File: config.mk
export PLATFORM = asap7
export DESIGN_NAME = uart_rx_ctrl_flat
export DESIGN_NICKNAME = d
export VERILOG_FILES = /design/src/rtl/uart_rx_ctrl_if.sv /design/src/rtl/uart_rx_ctrl.sv /design/src/flat_wrapper.sv
export SDC_FILE = /design/constraint.sdc
export NUM_CORES = 1
export LEC_CHECK = 0
export ABC_CLOCK_PERIOD_IN_PS = 740
export BUFFER_PORTS_ARGS = -buffer_cell BUFx2_ASAP7_75t_R
export CAP_MARGIN = 25
export CORE_MARGIN = 1
export CORE_UTILIZATION = 50
export CORNER = BC
export CTS_CLUSTER_DIAMETER = 5
export DETAILED_ROUTE_END_ITERATION = 6
export MAX_ROUTING_LAYER = M5
export PLACE_DENSITY = 0.7
export SLEW_MARGIN = 10
export SYNTH_ARGS = -nofsm -noshare
export SYNTH_HDL_FRONTEND = slang
export SYNTH_SLANG_ARGS = --single-unit
File: constraint.sdc
# times in ps, capacitances in fF
create_clock -name clk_i -period 740 [get_ports clk_i]
set_clock_uncertainty 20 [all_clocks]
set_input_delay 111 -clock clk_i [delete_from_list [all_inputs] [get_ports clk_i]]
set_output_delay 111 -clock clk_i [all_outputs]
set_load 2 [all_outputs]
File: src/rtl/uart_rx_ctrl_if.sv
//==============================================================================
// Module   : uart_rx_ctrl_if
// Brief    : Configuration, receiver-event and FIFO-read bundle for uart_rx_ctrl.
// Revision : 1.0
//==============================================================================
`default_nettype none

interface uart_rx_ctrl_if #(
    parameter int DATA_WIDTH     = 8,
    parameter int PRESCALE_WIDTH = 6,
    parameter int FIFO_DEPTH     = 4
);
    localparam int C_CNT_WIDTH = $clog2(FIFO_DEPTH) + 1;

    logic                      cfg_wr;
    logic [PRESCALE_WIDTH-1:0] cfg_prescale;
    logic                      cfg_par_en;
    logic                      cfg_par_typ;
    logic                      cfg_pending;
    logic                      RX_IN;
    logic [PRESCALE_WIDTH-1:0] Prescale;
    logic                      PAR_EN;
    logic                      PAR_TYP;
    logic [DATA_WIDTH-1:0]     rx_p_data;
    logic                      rx_data_valid;
    logic                      rx_par_err;
    logic                      rx_stp_err;
    logic [DATA_WIDTH-1:0]     rd_data;
    logic                      rd_valid;
    logic                      rd_ready;
    logic [C_CNT_WIDTH-1:0]    fifo_count;
    logic [7:0]                par_err_cnt;
    logic [7:0]                stp_err_cnt;
    logic                      overrun;
    logic                      clr_status;

    modport master (
        output cfg_wr, cfg_prescale, cfg_par_en, cfg_par_typ, RX_IN,
               rx_p_data, rx_data_valid, rx_par_err, rx_stp_err,
               rd_ready, clr_status,
        input  cfg_pending, Prescale, PAR_EN, PAR_TYP, rd_data, rd_valid,
               fifo_count, par_err_cnt, stp_err_cnt, overrun
    );

    modport slave (
        input  cfg_wr, cfg_prescale, cfg_par_en, cfg_par_typ, RX_IN,
               rx_p_data, rx_data_valid, rx_par_err, rx_stp_err,
               rd_ready, clr_status,
        output cfg_pending, Prescale, PAR_EN, PAR_TYP, rd_data, rd_valid,
               fifo_count, par_err_cnt, stp_err_cnt, overrun
    );
endinterface

`default_nettype wire

File: src/rtl/uart_rx_ctrl.sv
//==============================================================================
// Module   : uart_rx_ctrl
// Brief    : UART_RX runtime config owner, frame tracker, byte FIFO, error stats.
// Revision : 1.0
//==============================================================================
`default_nettype none

module uart_rx_ctrl #(
    parameter int DATA_WIDTH     = 8,
    parameter int PRESCALE_WIDTH = 6,
    parameter int FIFO_DEPTH     = 4,
    parameter int RST_PRESCALE   = 8,
    parameter bit RST_PAR_EN     = 1'b1,
    parameter bit RST_PAR_TYP    = 1'b0
) (
    input  wire logic          clk_i,
    input  wire logic          rst_i,
    uart_rx_ctrl_if.slave      bus
);
    localparam int C_AW = $clog2(FIFO_DEPTH);
    localparam int C_CW = C_AW + 1;
    localparam int C_TW = PRESCALE_WIDTH + 4;
    localparam logic [PRESCALE_WIDTH-1:0] C_RST_PS   = PRESCALE_WIDTH'(RST_PRESCALE);
    localparam logic [C_CW-1:0]           C_FULL_CNT = C_CW'(FIFO_DEPTH);

    typedef enum logic [0:0] {
        S_IDLE = 1'b0,
        S_BUSY = 1'b1
    } state_t;

    state_t                    state_q;
    logic [C_TW-1:0]           timer_q;
    logic                      rx_meta_q, rx_s_q, rx_s_prev_q;
    logic                      valid_prev_q, par_prev_q, stp_prev_q;
    logic [PRESCALE_WIDTH-1:0] prescale_q, pend_prescale_q;
    logic                      par_en_q, par_typ_q, pend_par_en_q, pend_par_typ_q;
    logic                      pending_q;
    logic [DATA_WIDTH-1:0]     mem_q [FIFO_DEPTH];
    logic [C_AW-1:0]           wr_ptr_q, rd_ptr_q;
    logic [C_CW-1:0]           count_q, count_d;
    logic [7:0]                par_cnt_q, par_cnt_d, stp_cnt_q, stp_cnt_d;
    logic                      overrun_q, overrun_d;

    logic            fall, evt_valid, evt_par, evt_stp, evt_any;
    logic            apply, push_req, push_ok, pop, full;
    logic [C_TW-1:0] wd_limit;

    assign fall      = rx_s_prev_q & ~rx_s_q;
    assign evt_valid = bus.rx_data_valid & ~valid_prev_q;
    assign evt_par   = bus.rx_par_err & ~par_prev_q;
    assign evt_stp   = bus.rx_stp_err & ~stp_prev_q;
    assign evt_any   = evt_valid | evt_par | evt_stp;
    // 12*Prescale as 8x + 4x so no multiplier is inferred
    assign wd_limit  = ({4'b0, prescale_q} << 3) + ({4'b0, prescale_q} << 2);

    // fall requires rx_s==0, so it can never coincide with an apply
    assign apply    = (state_q == S_IDLE) & rx_s_q & pending_q & ~fall;
    assign full     = (count_q == C_FULL_CNT);
    assign pop      = (count_q != '0) & bus.rd_ready;
    assign push_req = evt_valid & ~evt_par & ~evt_stp;
    assign push_ok  = push_req & (~full | pop);

    always_ff @(posedge clk_i or posedge rst_i) begin
        if (rst_i) begin
            rx_meta_q    <= 1'b1;
            rx_s_q       <= 1'b1;
            rx_s_prev_q  <= 1'b1;
            valid_prev_q <= 1'b0;
            par_prev_q   <= 1'b0;
            stp_prev_q   <= 1'b0;
        end else begin
            rx_meta_q    <= bus.RX_IN;
            rx_s_q       <= rx_meta_q;
            rx_s_prev_q  <= rx_s_q;
            valid_prev_q <= bus.rx_data_valid;
            par_prev_q   <= bus.rx_par_err;
            stp_prev_q   <= bus.rx_stp_err;
        end
    end

    always_ff @(posedge clk_i or posedge rst_i) begin
        if (rst_i) begin
            state_q <= S_IDLE;
            timer_q <= '0;
        end else begin
            case (state_q)
                S_IDLE: begin
                    if (fall) begin
                        state_q <= S_BUSY;
                        timer_q <= '0;
                    end
                end
                S_BUSY: begin
                    if (evt_any || (timer_q == wd_limit)) begin
                        state_q <= S_IDLE;
                    end else begin
                        timer_q <= timer_q + 1'b1;
                    end
                end
                default: state_q <= S_IDLE;
            endcase
        end
    end

    // A write landing in the apply cycle becomes the next pending value
    always_ff @(posedge clk_i or posedge rst_i) begin
        if (rst_i) begin
            prescale_q      <= C_RST_PS;
            par_en_q        <= RST_PAR_EN;
            par_typ_q       <= RST_PAR_TYP;
            pend_prescale_q <= '0;
            pend_par_en_q   <= 1'b0;
            pend_par_typ_q  <= 1'b0;
            pending_q       <= 1'b0;
        end else begin
            if (apply) begin
                prescale_q <= pend_prescale_q;
                par_en_q   <= pend_par_en_q;
                par_typ_q  <= pend_par_typ_q;
                pending_q  <= 1'b0;
            end
            if (bus.cfg_wr) begin
                pend_prescale_q <= bus.cfg_prescale;
                pend_par_en_q   <= bus.cfg_par_en;
                pend_par_typ_q  <= bus.cfg_par_typ;
                pending_q       <= 1'b1;
            end
        end
    end

    always_comb begin
        count_d = count_q;
        case ({push_ok, pop})
            2'b10:   count_d = count_q + 1'b1;
            2'b01:   count_d = count_q - 1'b1;
            default: count_d = count_q;
        endcase

        par_cnt_d = bus.clr_status ? 8'd0 : par_cnt_q;
        if (evt_par) begin
            par_cnt_d = bus.clr_status ? 8'd1 :
                        ((par_cnt_q == 8'hFF) ? 8'hFF : par_cnt_q + 8'd1);
        end

        stp_cnt_d = bus.clr_status ? 8'd0 : stp_cnt_q;
        if (evt_stp) begin
            stp_cnt_d = bus.clr_status ? 8'd1 :
                        ((stp_cnt_q == 8'hFF) ? 8'hFF : stp_cnt_q + 8'd1);
        end

        overrun_d = bus.clr_status ? 1'b0 : overrun_q;
        if (push_req && full && !pop) begin
            overrun_d = 1'b1;
        end
    end

    always_ff @(posedge clk_i or posedge rst_i) begin
        if (rst_i) begin
            for (int i = 0; i < FIFO_DEPTH; i++) begin
                mem_q[i] <= '0;
            end
            wr_ptr_q  <= '0;
            rd_ptr_q  <= '0;
            count_q   <= '0;
            par_cnt_q <= '0;
            stp_cnt_q <= '0;
            overrun_q <= 1'b0;
        end else begin
            if (push_ok) begin
                mem_q[wr_ptr_q] <= bus.rx_p_data;
                wr_ptr_q        <= wr_ptr_q + 1'b1;
            end
            if (pop) begin
                rd_ptr_q <= rd_ptr_q + 1'b1;
            end
            count_q   <= count_d;
            par_cnt_q <= par_cnt_d;
            stp_cnt_q <= stp_cnt_d;
            overrun_q <= overrun_d;
        end
    end

    assign bus.cfg_pending = pending_q;
    assign bus.Prescale    = prescale_q;
    assign bus.PAR_EN      = par_en_q;
    assign bus.PAR_TYP     = par_typ_q;
    assign bus.rd_data     = mem_q[rd_ptr_q];
    assign bus.rd_valid    = (count_q != '0);
    assign bus.fifo_count  = count_q;
    assign bus.par_err_cnt = par_cnt_q;
    assign bus.stp_err_cnt = stp_cnt_q;
    assign bus.overrun     = overrun_q;

endmodule

`default_nettype wire
File: src/flat_wrapper.sv
// flat-port wrapper written by rule: the top's interface ports become plain ports
module uart_rx_ctrl_flat 
#(
    parameter int DATA_WIDTH     = 8,
    parameter int PRESCALE_WIDTH = 6,
    parameter int FIFO_DEPTH     = 4,
    parameter int RST_PRESCALE   = 8,
    parameter bit RST_PAR_EN     = 1'b1,
    parameter bit RST_PAR_TYP    = 1'b0
)
  (clk_i, rst_i, bus_cfg_wr, bus_cfg_prescale, bus_cfg_par_en, bus_cfg_par_typ, bus_RX_IN, bus_rx_p_data, bus_rx_data_valid, bus_rx_par_err, bus_rx_stp_err, bus_rd_ready, bus_clr_status, bus_cfg_pending, bus_Prescale, bus_PAR_EN, bus_PAR_TYP, bus_rd_data, bus_rd_valid, bus_fifo_count, bus_par_err_cnt, bus_stp_err_cnt, bus_overrun);
  uart_rx_ctrl_if #(.DATA_WIDTH(DATA_WIDTH), .PRESCALE_WIDTH(PRESCALE_WIDTH), .FIFO_DEPTH(FIFO_DEPTH)) bus_i ();
  input  wire logic clk_i;
  input  wire logic rst_i;
  input wire logic [$bits(bus_i.cfg_wr)-1:0] bus_cfg_wr;
  input wire logic [$bits(bus_i.cfg_prescale)-1:0] bus_cfg_prescale;
  input wire logic [$bits(bus_i.cfg_par_en)-1:0] bus_cfg_par_en;
  input wire logic [$bits(bus_i.cfg_par_typ)-1:0] bus_cfg_par_typ;
  input wire logic [$bits(bus_i.RX_IN)-1:0] bus_RX_IN;
  input wire logic [$bits(bus_i.rx_p_data)-1:0] bus_rx_p_data;
  input wire logic [$bits(bus_i.rx_data_valid)-1:0] bus_rx_data_valid;
  input wire logic [$bits(bus_i.rx_par_err)-1:0] bus_rx_par_err;
  input wire logic [$bits(bus_i.rx_stp_err)-1:0] bus_rx_stp_err;
  input wire logic [$bits(bus_i.rd_ready)-1:0] bus_rd_ready;
  input wire logic [$bits(bus_i.clr_status)-1:0] bus_clr_status;
  output wire logic [$bits(bus_i.cfg_pending)-1:0] bus_cfg_pending;
  output wire logic [$bits(bus_i.Prescale)-1:0] bus_Prescale;
  output wire logic [$bits(bus_i.PAR_EN)-1:0] bus_PAR_EN;
  output wire logic [$bits(bus_i.PAR_TYP)-1:0] bus_PAR_TYP;
  output wire logic [$bits(bus_i.rd_data)-1:0] bus_rd_data;
  output wire logic [$bits(bus_i.rd_valid)-1:0] bus_rd_valid;
  output wire logic [$bits(bus_i.fifo_count)-1:0] bus_fifo_count;
  output wire logic [$bits(bus_i.par_err_cnt)-1:0] bus_par_err_cnt;
  output wire logic [$bits(bus_i.stp_err_cnt)-1:0] bus_stp_err_cnt;
  output wire logic [$bits(bus_i.overrun)-1:0] bus_overrun;
  assign bus_i.cfg_wr = bus_cfg_wr;
  assign bus_i.cfg_prescale = bus_cfg_prescale;
  assign bus_i.cfg_par_en = bus_cfg_par_en;
  assign bus_i.cfg_par_typ = bus_cfg_par_typ;
  assign bus_i.RX_IN = bus_RX_IN;
  assign bus_i.rx_p_data = bus_rx_p_data;
  assign bus_i.rx_data_valid = bus_rx_data_valid;
  assign bus_i.rx_par_err = bus_rx_par_err;
  assign bus_i.rx_stp_err = bus_rx_stp_err;
  assign bus_i.rd_ready = bus_rd_ready;
  assign bus_i.clr_status = bus_clr_status;
  assign bus_cfg_pending = bus_i.cfg_pending;
  assign bus_Prescale = bus_i.Prescale;
  assign bus_PAR_EN = bus_i.PAR_EN;
  assign bus_PAR_TYP = bus_i.PAR_TYP;
  assign bus_rd_data = bus_i.rd_data;
  assign bus_rd_valid = bus_i.rd_valid;
  assign bus_fifo_count = bus_i.fifo_count;
  assign bus_par_err_cnt = bus_i.par_err_cnt;
  assign bus_stp_err_cnt = bus_i.stp_err_cnt;
  assign bus_overrun = bus_i.overrun;
  uart_rx_ctrl #(.DATA_WIDTH(DATA_WIDTH), .PRESCALE_WIDTH(PRESCALE_WIDTH), .FIFO_DEPTH(FIFO_DEPTH), .RST_PRESCALE(RST_PRESCALE), .RST_PAR_EN(RST_PAR_EN), .RST_PAR_TYP(RST_PAR_TYP)) u_core (.clk_i(clk_i), .rst_i(rst_i), .bus(bus_i));
endmodule
## Word-level counts from Yosys, hierarchy flattened

Index checks and enable logic that the tools add are counted.

- Register bits: 90
- Bits in latches: 0
- Memory bits (writable): 0
- Bits in read-only memories: 0
- Output and inout bits: 38
- Logic and storage cells: 105
- Memories kept: 0

- $add $sub $neg: 8
- Multipliers: 0
- Divide/modulo/power cells: 0
- $lt $le $gt $ge: 3
- Equality and inequality tests: 8
- Shift operators: 0
- Mux-type cells: 24
- Bitwise logic cells: 25
- Reductions and logical operators: 12

Operator list:

| operator | number |
|---|---|
| $mux 8 | 10 |
| $bwmux 32 | 1 |
| $mux 10 | 2 |
| $pmux 10 s2 | 1 |
| $add 8x1->8 const B | 2 |
| $bmux 8 s2 | 1 |
| $demux 8 s2 | 1 |
| $eq 8x8->1 const B | 2 |
| $and 1x1->1 | 11 |
| $add 10x1->10 const B | 1 |
| $add 9x8->10 | 1 |
| $eq 10x10->1 | 1 |
| $reduce_bool 2->1 | 5 |
| $not 1->1 | 9 |
| $ge 3x3->1 const B | 2 |
| $mux 1 | 6 |
| $not 2->3 | 2 |
| $pmux 3 s2 | 1 |
| $add 2x1->2 const B | 2 |
| $add 3x1->3 const B | 1 |
| $eq 3x3->1 const B | 1 |
| $logic_and 1x1->1 | 3 |
| $lt 3x1->1 const B | 1 |
| $or 1x1->1 | 3 |
| 10 further kinds | 10 |

## Longest topological paths before layout

Gate-level depths: netlist of run 1.

- Depth after elaboration: 8
- Gate-level depth with buffers: 10
- Mapped depth without buffers: 8

## Worst setup path before layout of run 1

Ideal clock, no wire load.

- Kind: input port to flip-flop
- From: in bus_rx_par_err
- To: reg u_core.mem_q[8] (netlist bit)
- Data arrival time: 254.7 ps
- Required time: 705.4 ps
- Path slack: 450.6 ps
- Stages: 8
- Cells stage by stage: NAND2x1 > AND5x2 > INVx2 > OR3x1 > BUFx3 > BUFx6f > NAND2x1 > OA21x2

- Word-level cells in the longest chain between the ends: 5

RTL lines:

| item | line | source |
|---|---|---|
| from (decl) | flat_wrapper.sv:22 | `input wire logic [$bits(bus_i.rx_par_err)-1:0] bus_rx_par_err;` |
| $and 1x1->1 | uart_rx_ctrl.sv:50 | `assign evt_par = bus.rx_par_err & ~par_prev_q;` |
| $not 1->1 | uart_rx_ctrl.sv:60 | `assign push_req = evt_valid & ~evt_par & ~evt_stp;` |
| $and 1x1->1 (2 in a row) | uart_rx_ctrl.sv:60 |  |
| $and 1x1->1 | uart_rx_ctrl.sv:61 | `assign push_ok = push_req & (~full \| pop);` |
| to (signal, indexed assignment) | uart_rx_ctrl.sv:170 | `mem_q[wr_ptr_q] <= bus.rx_p_data;` |
| to (decl) | uart_rx_ctrl.sv:38 | `logic [DATA_WIDTH-1:0] mem_q [FIFO_DEPTH];` |

Every way passes these cells.
A chain may end at the register's enable or synchronous reset.

## Worst setup path in the final report of run 1

- From: reg u_core.rd_ptr_q[0]
- To: out bus_rd_data[0]

- Word-level cells in the longest chain between the ends: 4

RTL lines:

| item | line | source |
|---|---|---|
| from (decl) | uart_rx_ctrl.sv:39 | `logic [C_AW-1:0] wr_ptr_q, rd_ptr_q;` |
| from (signal assigned) | uart_rx_ctrl.sv:174 | `rd_ptr_q <= rd_ptr_q + 1'b1;` |
| $not 2->3 (implied by the code) | uart_rx_ctrl.sv:187 | `assign bus.rd_data = mem_q[rd_ptr_q];` |
| $bmux 8 s2 | uart_rx_ctrl.sv:187 |  |
| $mux 8 (implied by the code) (2 in a row) | uart_rx_ctrl.sv:187 |  |
| to (decl) | flat_wrapper.sv:30 | `output wire logic [$bits(bus_i.rd_data)-1:0] bus_rd_data;` |

Every way passes these cells. The select of a mux whose other input is x is not followed.

==> impl_metrics.prom, run 1 <==
# TYPE chip_impl_metric gauge
chip_impl_info{name="run_status",value="finished clean"} 1
chip_impl_info{name="timing.critical_path.from",value="u_core.rd_ptr_q[0]"} 1
chip_impl_metric{name="ant_nets",unit=""} 0
chip_impl_metric{name="report.final.slew_viol_count",unit=""} 0
chip_impl_info{name="critical_path_start_end_classification",value="flip-flop to primary output"} 1
chip_impl_info{name="startpoint_type",value="flip-flop"} 1
chip_impl_metric{name="path_clk_slew",unit="ps"} 21
chip_impl_metric{name="dp_worst_setup_slack",unit="ps"} 400.5
chip_impl_metric{name="synth_area_per_cell",unit="um^2"} 0.1435
chip_impl_metric{name="chipWidth",unit="um"} 13.81
chip_impl_metric{name="fmax",unit="GHz"} 2.504
chip_impl_metric{name="required_time_reported_for_the_critical_path_endpoint",unit="ps"} 609
chip_impl_info{name="clk_root_buffer_cell",value="BUFx4_ASAP7_75t_R"} 1
chip_impl_metric{name="insertedDiodeCount",unit=""} 0
chip_impl_metric{name="maxCapViolCount",unit=""} 0
chip_impl_metric{name="die_h",unit="um"} 13.81
chip_impl_info{name="critPathCaptureType",value="primary output"} 1
chip_impl_metric{name="largest_net_degree_at_the_start_of_global_routing",unit=""} 53
chip_impl_metric{name="global_route.overflow_total",unit=""} 0
chip_impl_metric{name="detailed_place_hpwl",unit="um"} 907.5
chip_impl_metric{name="placeableCoreArea",unit="um^2"} 136.7
chip_impl_metric{name="total_leakage_power",unit="nW"} 38.81
chip_impl_metric{name="die_area",unit="um^2"} 190.7
chip_impl_metric{name="insertion_delay",unit="ps"} 50
chip_impl_metric{name="firstDrtPassIters",unit=""} 4
chip_impl_info{name="hold_path.class",value="flip-flop to flip-flop"} 1
chip_impl_metric{name="power_density",unit="mW/mm^2"} 8375
chip_impl_metric{name="via_per_inst",unit=""} 6.490
chip_impl_metric{name="drt-initial-drc-count",unit=""} 80
chip_impl_metric{name="gate_count_of_the_mapped_netlist",unit=""} 486
chip_impl_metric{name="m4_length",unit="um"} 98
chip_impl_metric{name="detailroute.wirelength.m3",unit="um"} 614
chip_impl_metric{name="clock_sink_count",unit=""} 90
chip_impl_metric{name="routed-via-count",unit=""} 4673
chip_impl_metric{name="hold_viol_final",unit=""} 0
chip_impl_metric{name="post_cts.resized_instances",unit=""} 0
chip_impl_metric{name="yosys.cell_types.count",unit=""} 36
chip_impl_metric{name="cts_buffers",unit=""} 9
chip_impl_metric{name="final_nets",unit=""} 654
chip_impl_metric{name="io_buffers",unit=""} 62
chip_impl_metric{name="first_global_vias",unit=""} 4444
chip_impl_metric{name="floorplan.initialDensity",unit=""} 0.5101
chip_impl_metric{name="final_min_period_over_clock_period",unit=""} 0.5398
chip_impl_info{name="hp-start",value="u_core.rx_meta_q"} 1
chip_impl_metric{name="gp_congestion",unit=""} 0.5810
chip_impl_metric{name="ir_drop",unit="V"} 0.002323
chip_impl_metric{name="global_route_wire_length_before_repair",unit="um"} 2087
chip_impl_metric{name="cts-htree-levels",unit=""} 3
chip_impl_metric{name="routed_wl",unit="um"} 1252
chip_impl_metric{name="drc",unit=""} 0
chip_impl_metric{name="io_pins",unit=""} 63
chip_impl_info{name="grt_setup_unrepaired",value="no"} 1
chip_impl_metric{name="setup_viol",unit=""} 0
chip_impl_metric{name="layout-area-overhead-vs-synth",unit="%"} 16.02
chip_impl_metric{name="synth_sequential_area_ratio",unit=""} 0.4893
chip_impl_metric{name="track_usage",unit=""} 0.1081
chip_impl_metric{name="max_clock_buf_depth",unit=""} 2
chip_impl_metric{name="synth-seq-cells",unit=""} 90
chip_impl_metric{name="ctsHoldBuffers",unit=""} 0
chip_impl_metric{name="cell_area_after_synthesis",unit="um^2"} 69.72
chip_impl_metric{name="final.min_clock_period",unit="ps"} 399.4
chip_impl_metric{name="placement_rows",unit=""} 43
chip_impl_info{name="crit-reg2reg-launch",value="u_core.bus.fifo_count[0]"} 1
chip_impl_metric{name="final_layout_size_suffix_gt1_frac",unit=""} 0.2823
chip_impl_metric{name="worst-path-max-fanout",unit=""} 34
chip_impl_metric{name="relSlewSlack",unit=""} 0.3221
chip_impl_metric{name="setup_tns",unit="ps"} 0
chip_impl_metric{name="post-route-worst-setup-slack",unit="ps"} 340.6
chip_impl_metric{name="post_drt_wl_per_cell",unit="um"} 1.739
chip_impl_metric{name="post_cts.repair.setup_buffers",unit=""} 0
chip_impl_metric{name="max_slew.worst_pin.slew",unit="ps"} 216.9
chip_impl_info{name="final_cell_mix",value="DFFASRHQNx1_ASAP7_75t_R (90), TIEHIx1_ASAP7_75t_R (90), INVx1_ASAP7_75t_R (75)"} 1
chip_impl_metric{name="worstPathArrival",unit="ps"} 268
chip_impl_metric{name="wl_on_m2",unit="um"} 502
chip_impl_info{name="tritoncts_clock_tree",value="built"} 1
chip_impl_metric{name="yosysWarningCount",unit=""} 1
worst max-delay path: stages, from the launching register on:
cell and delay, ps:
DFFASRHQNx1_ASAP7_75t_R 123, OA211x2_ASAP7_75t_R 54, AO21x1_ASAP7_75t_R 17, BUFx2_ASAP7_75t_R 15
power breakdown:
| part | switching [W] | internal (W) | leakage (nW) |
|---|---|---|---|
| Combinational | 0.000115 | 0.000161 | 26.8 |
| Clock | 0.0000655 | 0.0000571 | 1.57 |
| Sequential | 0.0000577 | 0.000222 | 10.4 |
cell usage after synthesis:
cell	instances	area share
XNOR2x1_ASAP7_75t_R	5	0.013
INVx2_ASAP7_75t_R	3	0.0025
BUFx3_ASAP7_75t_R	4	0.0050
XOR2x2_ASAP7_75t_R	5	0.012
AND4x1_ASAP7_75t_R	2	0.0029
OA211x2_ASAP7_75t_R	8	0.013
AND5x2_ASAP7_75t_R	1	0.0042
AND5x1_ASAP7_75t_R	1	0.0017
AO221x2_ASAP7_75t_R	1	0.0023
OAI22x1_ASAP7_75t_R	3	0.0063
BUFx4f_ASAP7_75t_R	1	0.0017
AO221x1_ASAP7_75t_R	7	0.015
OR3x2_ASAP7_75t_R	1	0.0015
AND2x2_ASAP7_75t_R	7	0.0088
AOI21x1_ASAP7_75t_R	5	0.0084
NAND2x1_ASAP7_75t_R	58	0.073
NOR2x1_ASAP7_75t_R	21	0.026
INVx3_ASAP7_75t_R	1	0.0010
OR2x2_ASAP7_75t_R	4	0.0050
AO21x2_ASAP7_75t_R	1	0.0015
BUFx6f_ASAP7_75t_R	3	0.0063
TIEHIx1_ASAP7_75t_R	1	0.00063
NAND2x2_ASAP7_75t_R	1	0.0021
OR4x1_ASAP7_75t_R	3	0.0044
INVx1_ASAP7_75t_R	76	0.048
DFFASRHQNx1_ASAP7_75t_R	90	0.49
NAND3x1_ASAP7_75t_R	1	0.0023
BUFx2_ASAP7_75t_R	12	0.013
XNOR2x2_ASAP7_75t_R	13	0.030
AOI211x1_ASAP7_75t_R	1	0.0025
OR3x1_ASAP7_75t_R	29	0.036
AO21x1_ASAP7_75t_R	42	0.053
OA21x2_ASAP7_75t_R	53	0.078
OAI21x1_ASAP7_75t_R	4	0.0067
AO32x1_ASAP7_75t_R	6	0.010
AND3x1_ASAP7_75t_R	12	0.015
routing by layer:
| metal | vias up | GRT usage | part of all wire |
|---|---|---|---|
| M1 | 1778 | - | - |
| M2 | 2626 | 0.1975 | 0.40 |
| M3 | 227 | 0.1623 | 0.49 |
| M4 | 42 | 0.02041 | 0.078 |
| M5 | 0 | 0.02732 | 0.029 |
| M6 | 0 | - | 0 |
| M7 | - | - | 0 |
kinds of logic (layout without fill, tap and decap cells):
kind of cell / after synthesis / in the layout / share of synthesized area
compound gates: 131 / 131 / 0.1959
buf+inv: 100 / 159 / 0.07675
xor+xnor: 23 / 23 / 0.05395
other cells: 1 / 90 / 0.0006274
simple gates: 141 / 141 / 0.1834
flops: 90 / 90 / 0.4893
cell type report:
| class | instances | area (um^2) |
|---|---|---|
| inverter | 80 | 3.587 |
| tap | 86 | 2.508 |
| timing repair buffer | 63 | 4.607 |
| fill | 776 | 55.78 |
| clock inverter | 4 | 0.3645 |
| multi-input combinational | 295 | 30.21 |
| sequential | 90 | 34.12 |
| clock buffer | 12 | 1.560 |
| tie | 90 | 3.937 |
flip-flops by register name (all words and copies together) (netlist names), 2 cells and up:
name                    cells
u_core.mem_q               32
u_core.timer_q             10
u_core.bus.par_err_cnt      8
u_core.bus.stp_err_cnt      8
u_core.bus.Prescale         6
u_core.pend_prescale_q      6
u_core.bus.fifo_count       3
u_core.rd_ptr_q             2
u_core.wr_ptr_q             2
through the flow:
step | hold WS [ps] | cell area (um^2) | power (W) | cells | utilization
6_report | 11.27 | 80.89 | 0.0006774 | 720 | 0.5919
3_3_place_gp | 12.05 | 78.97 | 0.0005556 | 704 | 0.5778
3_5_place_dp | 12.20 | 78.97 | 0.0005595 | 704 | 0.5778
2_1_floorplan | 10.83 | 73.61 | 0.0005156 | 575 | -
4_1_cts | 12.11 | 80.89 | 0.0006802 | 720 | 0.5919
5_1_grt | 13.26 | 80.89 | 0.0007013 | 720 | 0.5919
worst paths after layout:
| path | slack [ps] | cells past startpoint | to |
|---|---|---|---|
| min in group asynchronous | 65 | 2 | u_core.pend_prescale_q[4] |
| hold / removal | 11 | 1 | u_core.rx_s_q |
| setup reg to reg | 457 | 7 | u_core.mem_q[31] |
| hold reg to reg | 11 | 1 | u_core.rx_s_q |
| max in group asynchronous | 484 | 3 | u_core.bus.PAR_EN |
| setup / recovery | 341 | 3 | bus_rd_data[0] |
Note: power is estimated with default switching activity, not from simulation.
==> inputs of run 2 (changes only) <==
--- a/config.mk
+++ b/config.mk
@@ -5,7 +5,7 @@
 export SDC_FILE = /design/constraint.sdc
 export NUM_CORES = 1
 export LEC_CHECK = 0
-export ABC_CLOCK_PERIOD_IN_PS = 740
+export ABC_CLOCK_PERIOD_IN_PS = 413
 export BUFFER_PORTS_ARGS = -buffer_cell BUFx2_ASAP7_75t_R
 export CAP_MARGIN = 25
 export CORE_MARGIN = 1
==> constraint.sdc (replaced) <==
# times in ps, capacitances in fF
create_clock -name clk_i -period 413 [get_ports clk_i]
set_clock_uncertainty 20 [all_clocks]
set_input_delay 61.95 -clock clk_i [delete_from_list [all_inputs] [get_ports clk_i]]
set_output_delay 61.95 -clock clk_i [all_outputs]
set_load 2 [all_outputs]
==> impl_metrics.prom, run 2 (synthesis results as in run 1) <==
# TYPE chip_impl_metric gauge
chip_impl_info{name="run_status",value="finished clean"} 1
chip_impl_metric{name="relSlewSlack",unit=""} 0.6008
chip_impl_metric{name="multi_input_gate_area",unit="um^2"} 30.21
chip_impl_metric{name="r2r_setup_slack",unit="ps"} 132
chip_impl_metric{name="largest_register_ff_count",unit=""} 32
chip_impl_metric{name="largest_net_degree_at_the_start_of_global_routing",unit=""} 35
chip_impl_metric{name="track_usage",unit=""} 0.1053
chip_impl_metric{name="chipWidth",unit="um"} 13.81
chip_impl_info{name="largest_registers",value="u_core.mem_q (32), u_core.timer_q (10)"} 1
chip_impl_metric{name="groute.layer.m4.usage",unit=""} 0.02000
chip_impl_metric{name="global_route.overflow_total",unit=""} 0
chip_impl_metric{name="max_clock_buf_depth",unit=""} 2
chip_impl_info{name="startpoint_type",value="flip-flop"} 1
chip_impl_metric{name="clock_sink_count",unit=""} 90
chip_impl_metric{name="final_layout_size_suffix_gt1_frac",unit=""} 0.2902
chip_impl_metric{name="firstDrtPassIters",unit=""} 4
chip_impl_info{name="critPathCaptureType",value="primary output"} 1
chip_impl_metric{name="via_per_inst",unit=""} 6.505
chip_impl_metric{name="hold-path-cell-count",unit=""} 2
chip_impl_metric{name="layout-area-overhead-vs-synth",unit="%"} 16.44
chip_impl_metric{name="report.final.slew_viol_count",unit=""} 0
chip_impl_metric{name="finalHoldWorstSlack",unit="ps"} 4.534
chip_impl_metric{name="insertedDiodeCount",unit=""} 0
chip_impl_metric{name="power_density",unit="mW/mm^2"} 14660
chip_impl_metric{name="post_drt_wl_per_cell",unit="um"} 1.692
chip_impl_metric{name="worst-path-max-fanout",unit=""} 22
chip_impl_metric{name="wl_on_m2",unit="um"} 500
chip_impl_metric{name="total_leakage_power",unit="nW"} 38.89
chip_impl_info{name="grt_setup_unrepaired",value="no"} 1
chip_impl_metric{name="drc",unit=""} 0
chip_impl_metric{name="global_route_wire_length_before_repair",unit="um"} 2017
chip_impl_metric{name="detailroute.wirelength.m3",unit="um"} 580
chip_impl_metric{name="first_global_vias",unit=""} 4373
chip_impl_info{name="max_flop_register",value="u_core.mem_q"} 1
chip_impl_metric{name="grtUsagem2",unit=""} 0.2001
chip_impl_metric{name="final_nets",unit=""} 661
chip_impl_metric{name="hold_viol_final",unit=""} 0
chip_impl_metric{name="final.fill_count",unit=""} 771
chip_impl_metric{name="cts-htree-levels",unit=""} 3
chip_impl_metric{name="ant_nets",unit=""} 0
chip_impl_metric{name="path_clk_slew",unit="ps"} 21
chip_impl_metric{name="placeableCoreArea",unit="um^2"} 136.7
chip_impl_metric{name="grt_util_m3",unit=""} 0.1517
chip_impl_info{name="clk_root_buffer_cell",value="BUFx4_ASAP7_75t_R"} 1
chip_impl_metric{name="cts_buffers",unit=""} 9
chip_impl_metric{name="insertion_delay",unit="ps"} 49
chip_impl_metric{name="setup_tns",unit="ps"} 0
chip_impl_metric{name="post_cts.resized_instances",unit=""} 0
chip_impl_info{name="grt_busiest_layer",value="M2"} 1
chip_impl_metric{name="final_min_period_over_clock_period",unit=""} 0.7835
chip_impl_metric{name="required_time_reported_for_the_critical_path_endpoint",unit="ps"} 331
chip_impl_metric{name="io_pins",unit=""} 63
chip_impl_metric{name="worstPathArrival",unit="ps"} 242
chip_impl_metric{name="detailed_place_hpwl",unit="um"} 921.2
chip_impl_metric{name="fin_util",unit=""} 0.5940
chip_impl_metric{name="drt-initial-drc-count",unit=""} 115
chip_impl_metric{name="ir_drop",unit="V"} 0.004202
chip_impl_metric{name="final.min_clock_period",unit="ps"} 323.6
chip_impl_metric{name="io_buffers",unit=""} 62
chip_impl_metric{name="max_slew.worst_pin.slew",unit="ps"} 127.7
chip_impl_metric{name="ctsHoldBuffers",unit=""} 4
chip_impl_info{name="hold_path.class",value="input pin to flip-flop"} 1
chip_impl_info{name="final_cell_mix",value="DFFASRHQNx1_ASAP7_75t_R (90), TIEHIx1_ASAP7_75t_R (90), INVx1_ASAP7_75t_R (75)"} 1
chip_impl_metric{name="floorplan.initialDensity",unit=""} 0.5101
chip_impl_metric{name="m4_length",unit="um"} 111
chip_impl_info{name="critical_path_start_end_classification",value="flip-flop to primary output"} 1
chip_impl_info{name="tritoncts_clock_tree",value="built"} 1
chip_impl_metric{name="ff_latch_area",unit="um^2"} 34.12
chip_impl_metric{name="routed_wl",unit="um"} 1230
chip_impl_metric{name="setup_viol",unit=""} 0
chip_impl_metric{name="post_cts.repair.setup_buffers",unit=""} 0
chip_impl_metric{name="die_h",unit="um"} 13.81
chip_impl_metric{name="placement_rows",unit=""} 43
chip_impl_metric{name="routed-via-count",unit=""} 4729
chip_impl_metric{name="die_area",unit="um^2"} 190.7
chip_impl_metric{name="gp_congestion",unit=""} 0.5743
chip_impl_metric{name="maxCapViolCount",unit=""} 0
chip_impl_metric{name="ff2ff_path_depth",unit=""} 7
chip_impl_metric{name="fmax",unit="GHz"} 3.090
==> run 2: cell types whose count changed in the layout (fill, tap and decap cells not counted), sizes merged <==
cell  previous run  this run
BUF             75        81
INV             84        85
==> run 2: through the flow <==
step	cell area [um^2]	setup slack [ps]	total power, W	instances
floorplan	73.61	90.70	0.0009238	575
global placement	79.14	136.1	0.0009935	706
detailed placement	79.14	132.9	0.001000	706
CTS	81.11	89.22	0.001196	726
global route	81.18	79.94	0.001232	727
finish	81.18	89.42	0.001190	727
==> run 2: final cells by class <==
cell class              instances  share of cell area
multi-input cells             295              0.3721
inverters                      80             0.04418
tie cells                      90             0.04849
well taps                      86             0.03089
repair buffers                 70             0.06340
clock buffers                  11             0.01509
flip-flops and latches         90              0.4203
clock inverters                 5            0.005568
==> run 2: worst paths after layout <==
path                                          start                         to
setup / recovery                 u_core.rd_ptr_q[0]             bus_rd_data[7]
hold / removal                       bus_rx_par_err          u_core.par_prev_q
setup reg to reg           u_core.bus.fifo_count[0]           u_core.mem_q[24]
hold reg to reg                    u_core.rx_meta_q              u_core.rx_s_q
max in group asynchronous                     rst_i   u_core.bus.fifo_count[0]
min in group asynchronous                     rst_i  u_core.bus.par_err_cnt[2]
==> run 2: critical path, stage by stage, from the launching register on <==
cell and delay [ps]:
DFFASRHQNx1_ASAP7_75t_R 79, BUFx3_ASAP7_75t_R 41, NAND2x1_ASAP7_75t_R 9, OA211x2_ASAP7_75t_R 26, AO21x1_ASAP7_75t_R 16, BUFx2_ASAP7_75t_R 16
==> run 2: layer usage <==
metal	vias to the layer above	part of all wire
M7	-	0
M6	0	0
M5	0	0.030
M4	46	0.090
M3	276	0.47
M2	2614	0.41
M1	1793	-
==> run 2: report_power, final <==
part           internal (W)  switching [W]  total (W)
Clock             0.0000802       0.000118   0.000198
Combinational      0.000285       0.000220   0.000505
Sequential         0.000397      0.0000899   0.000487
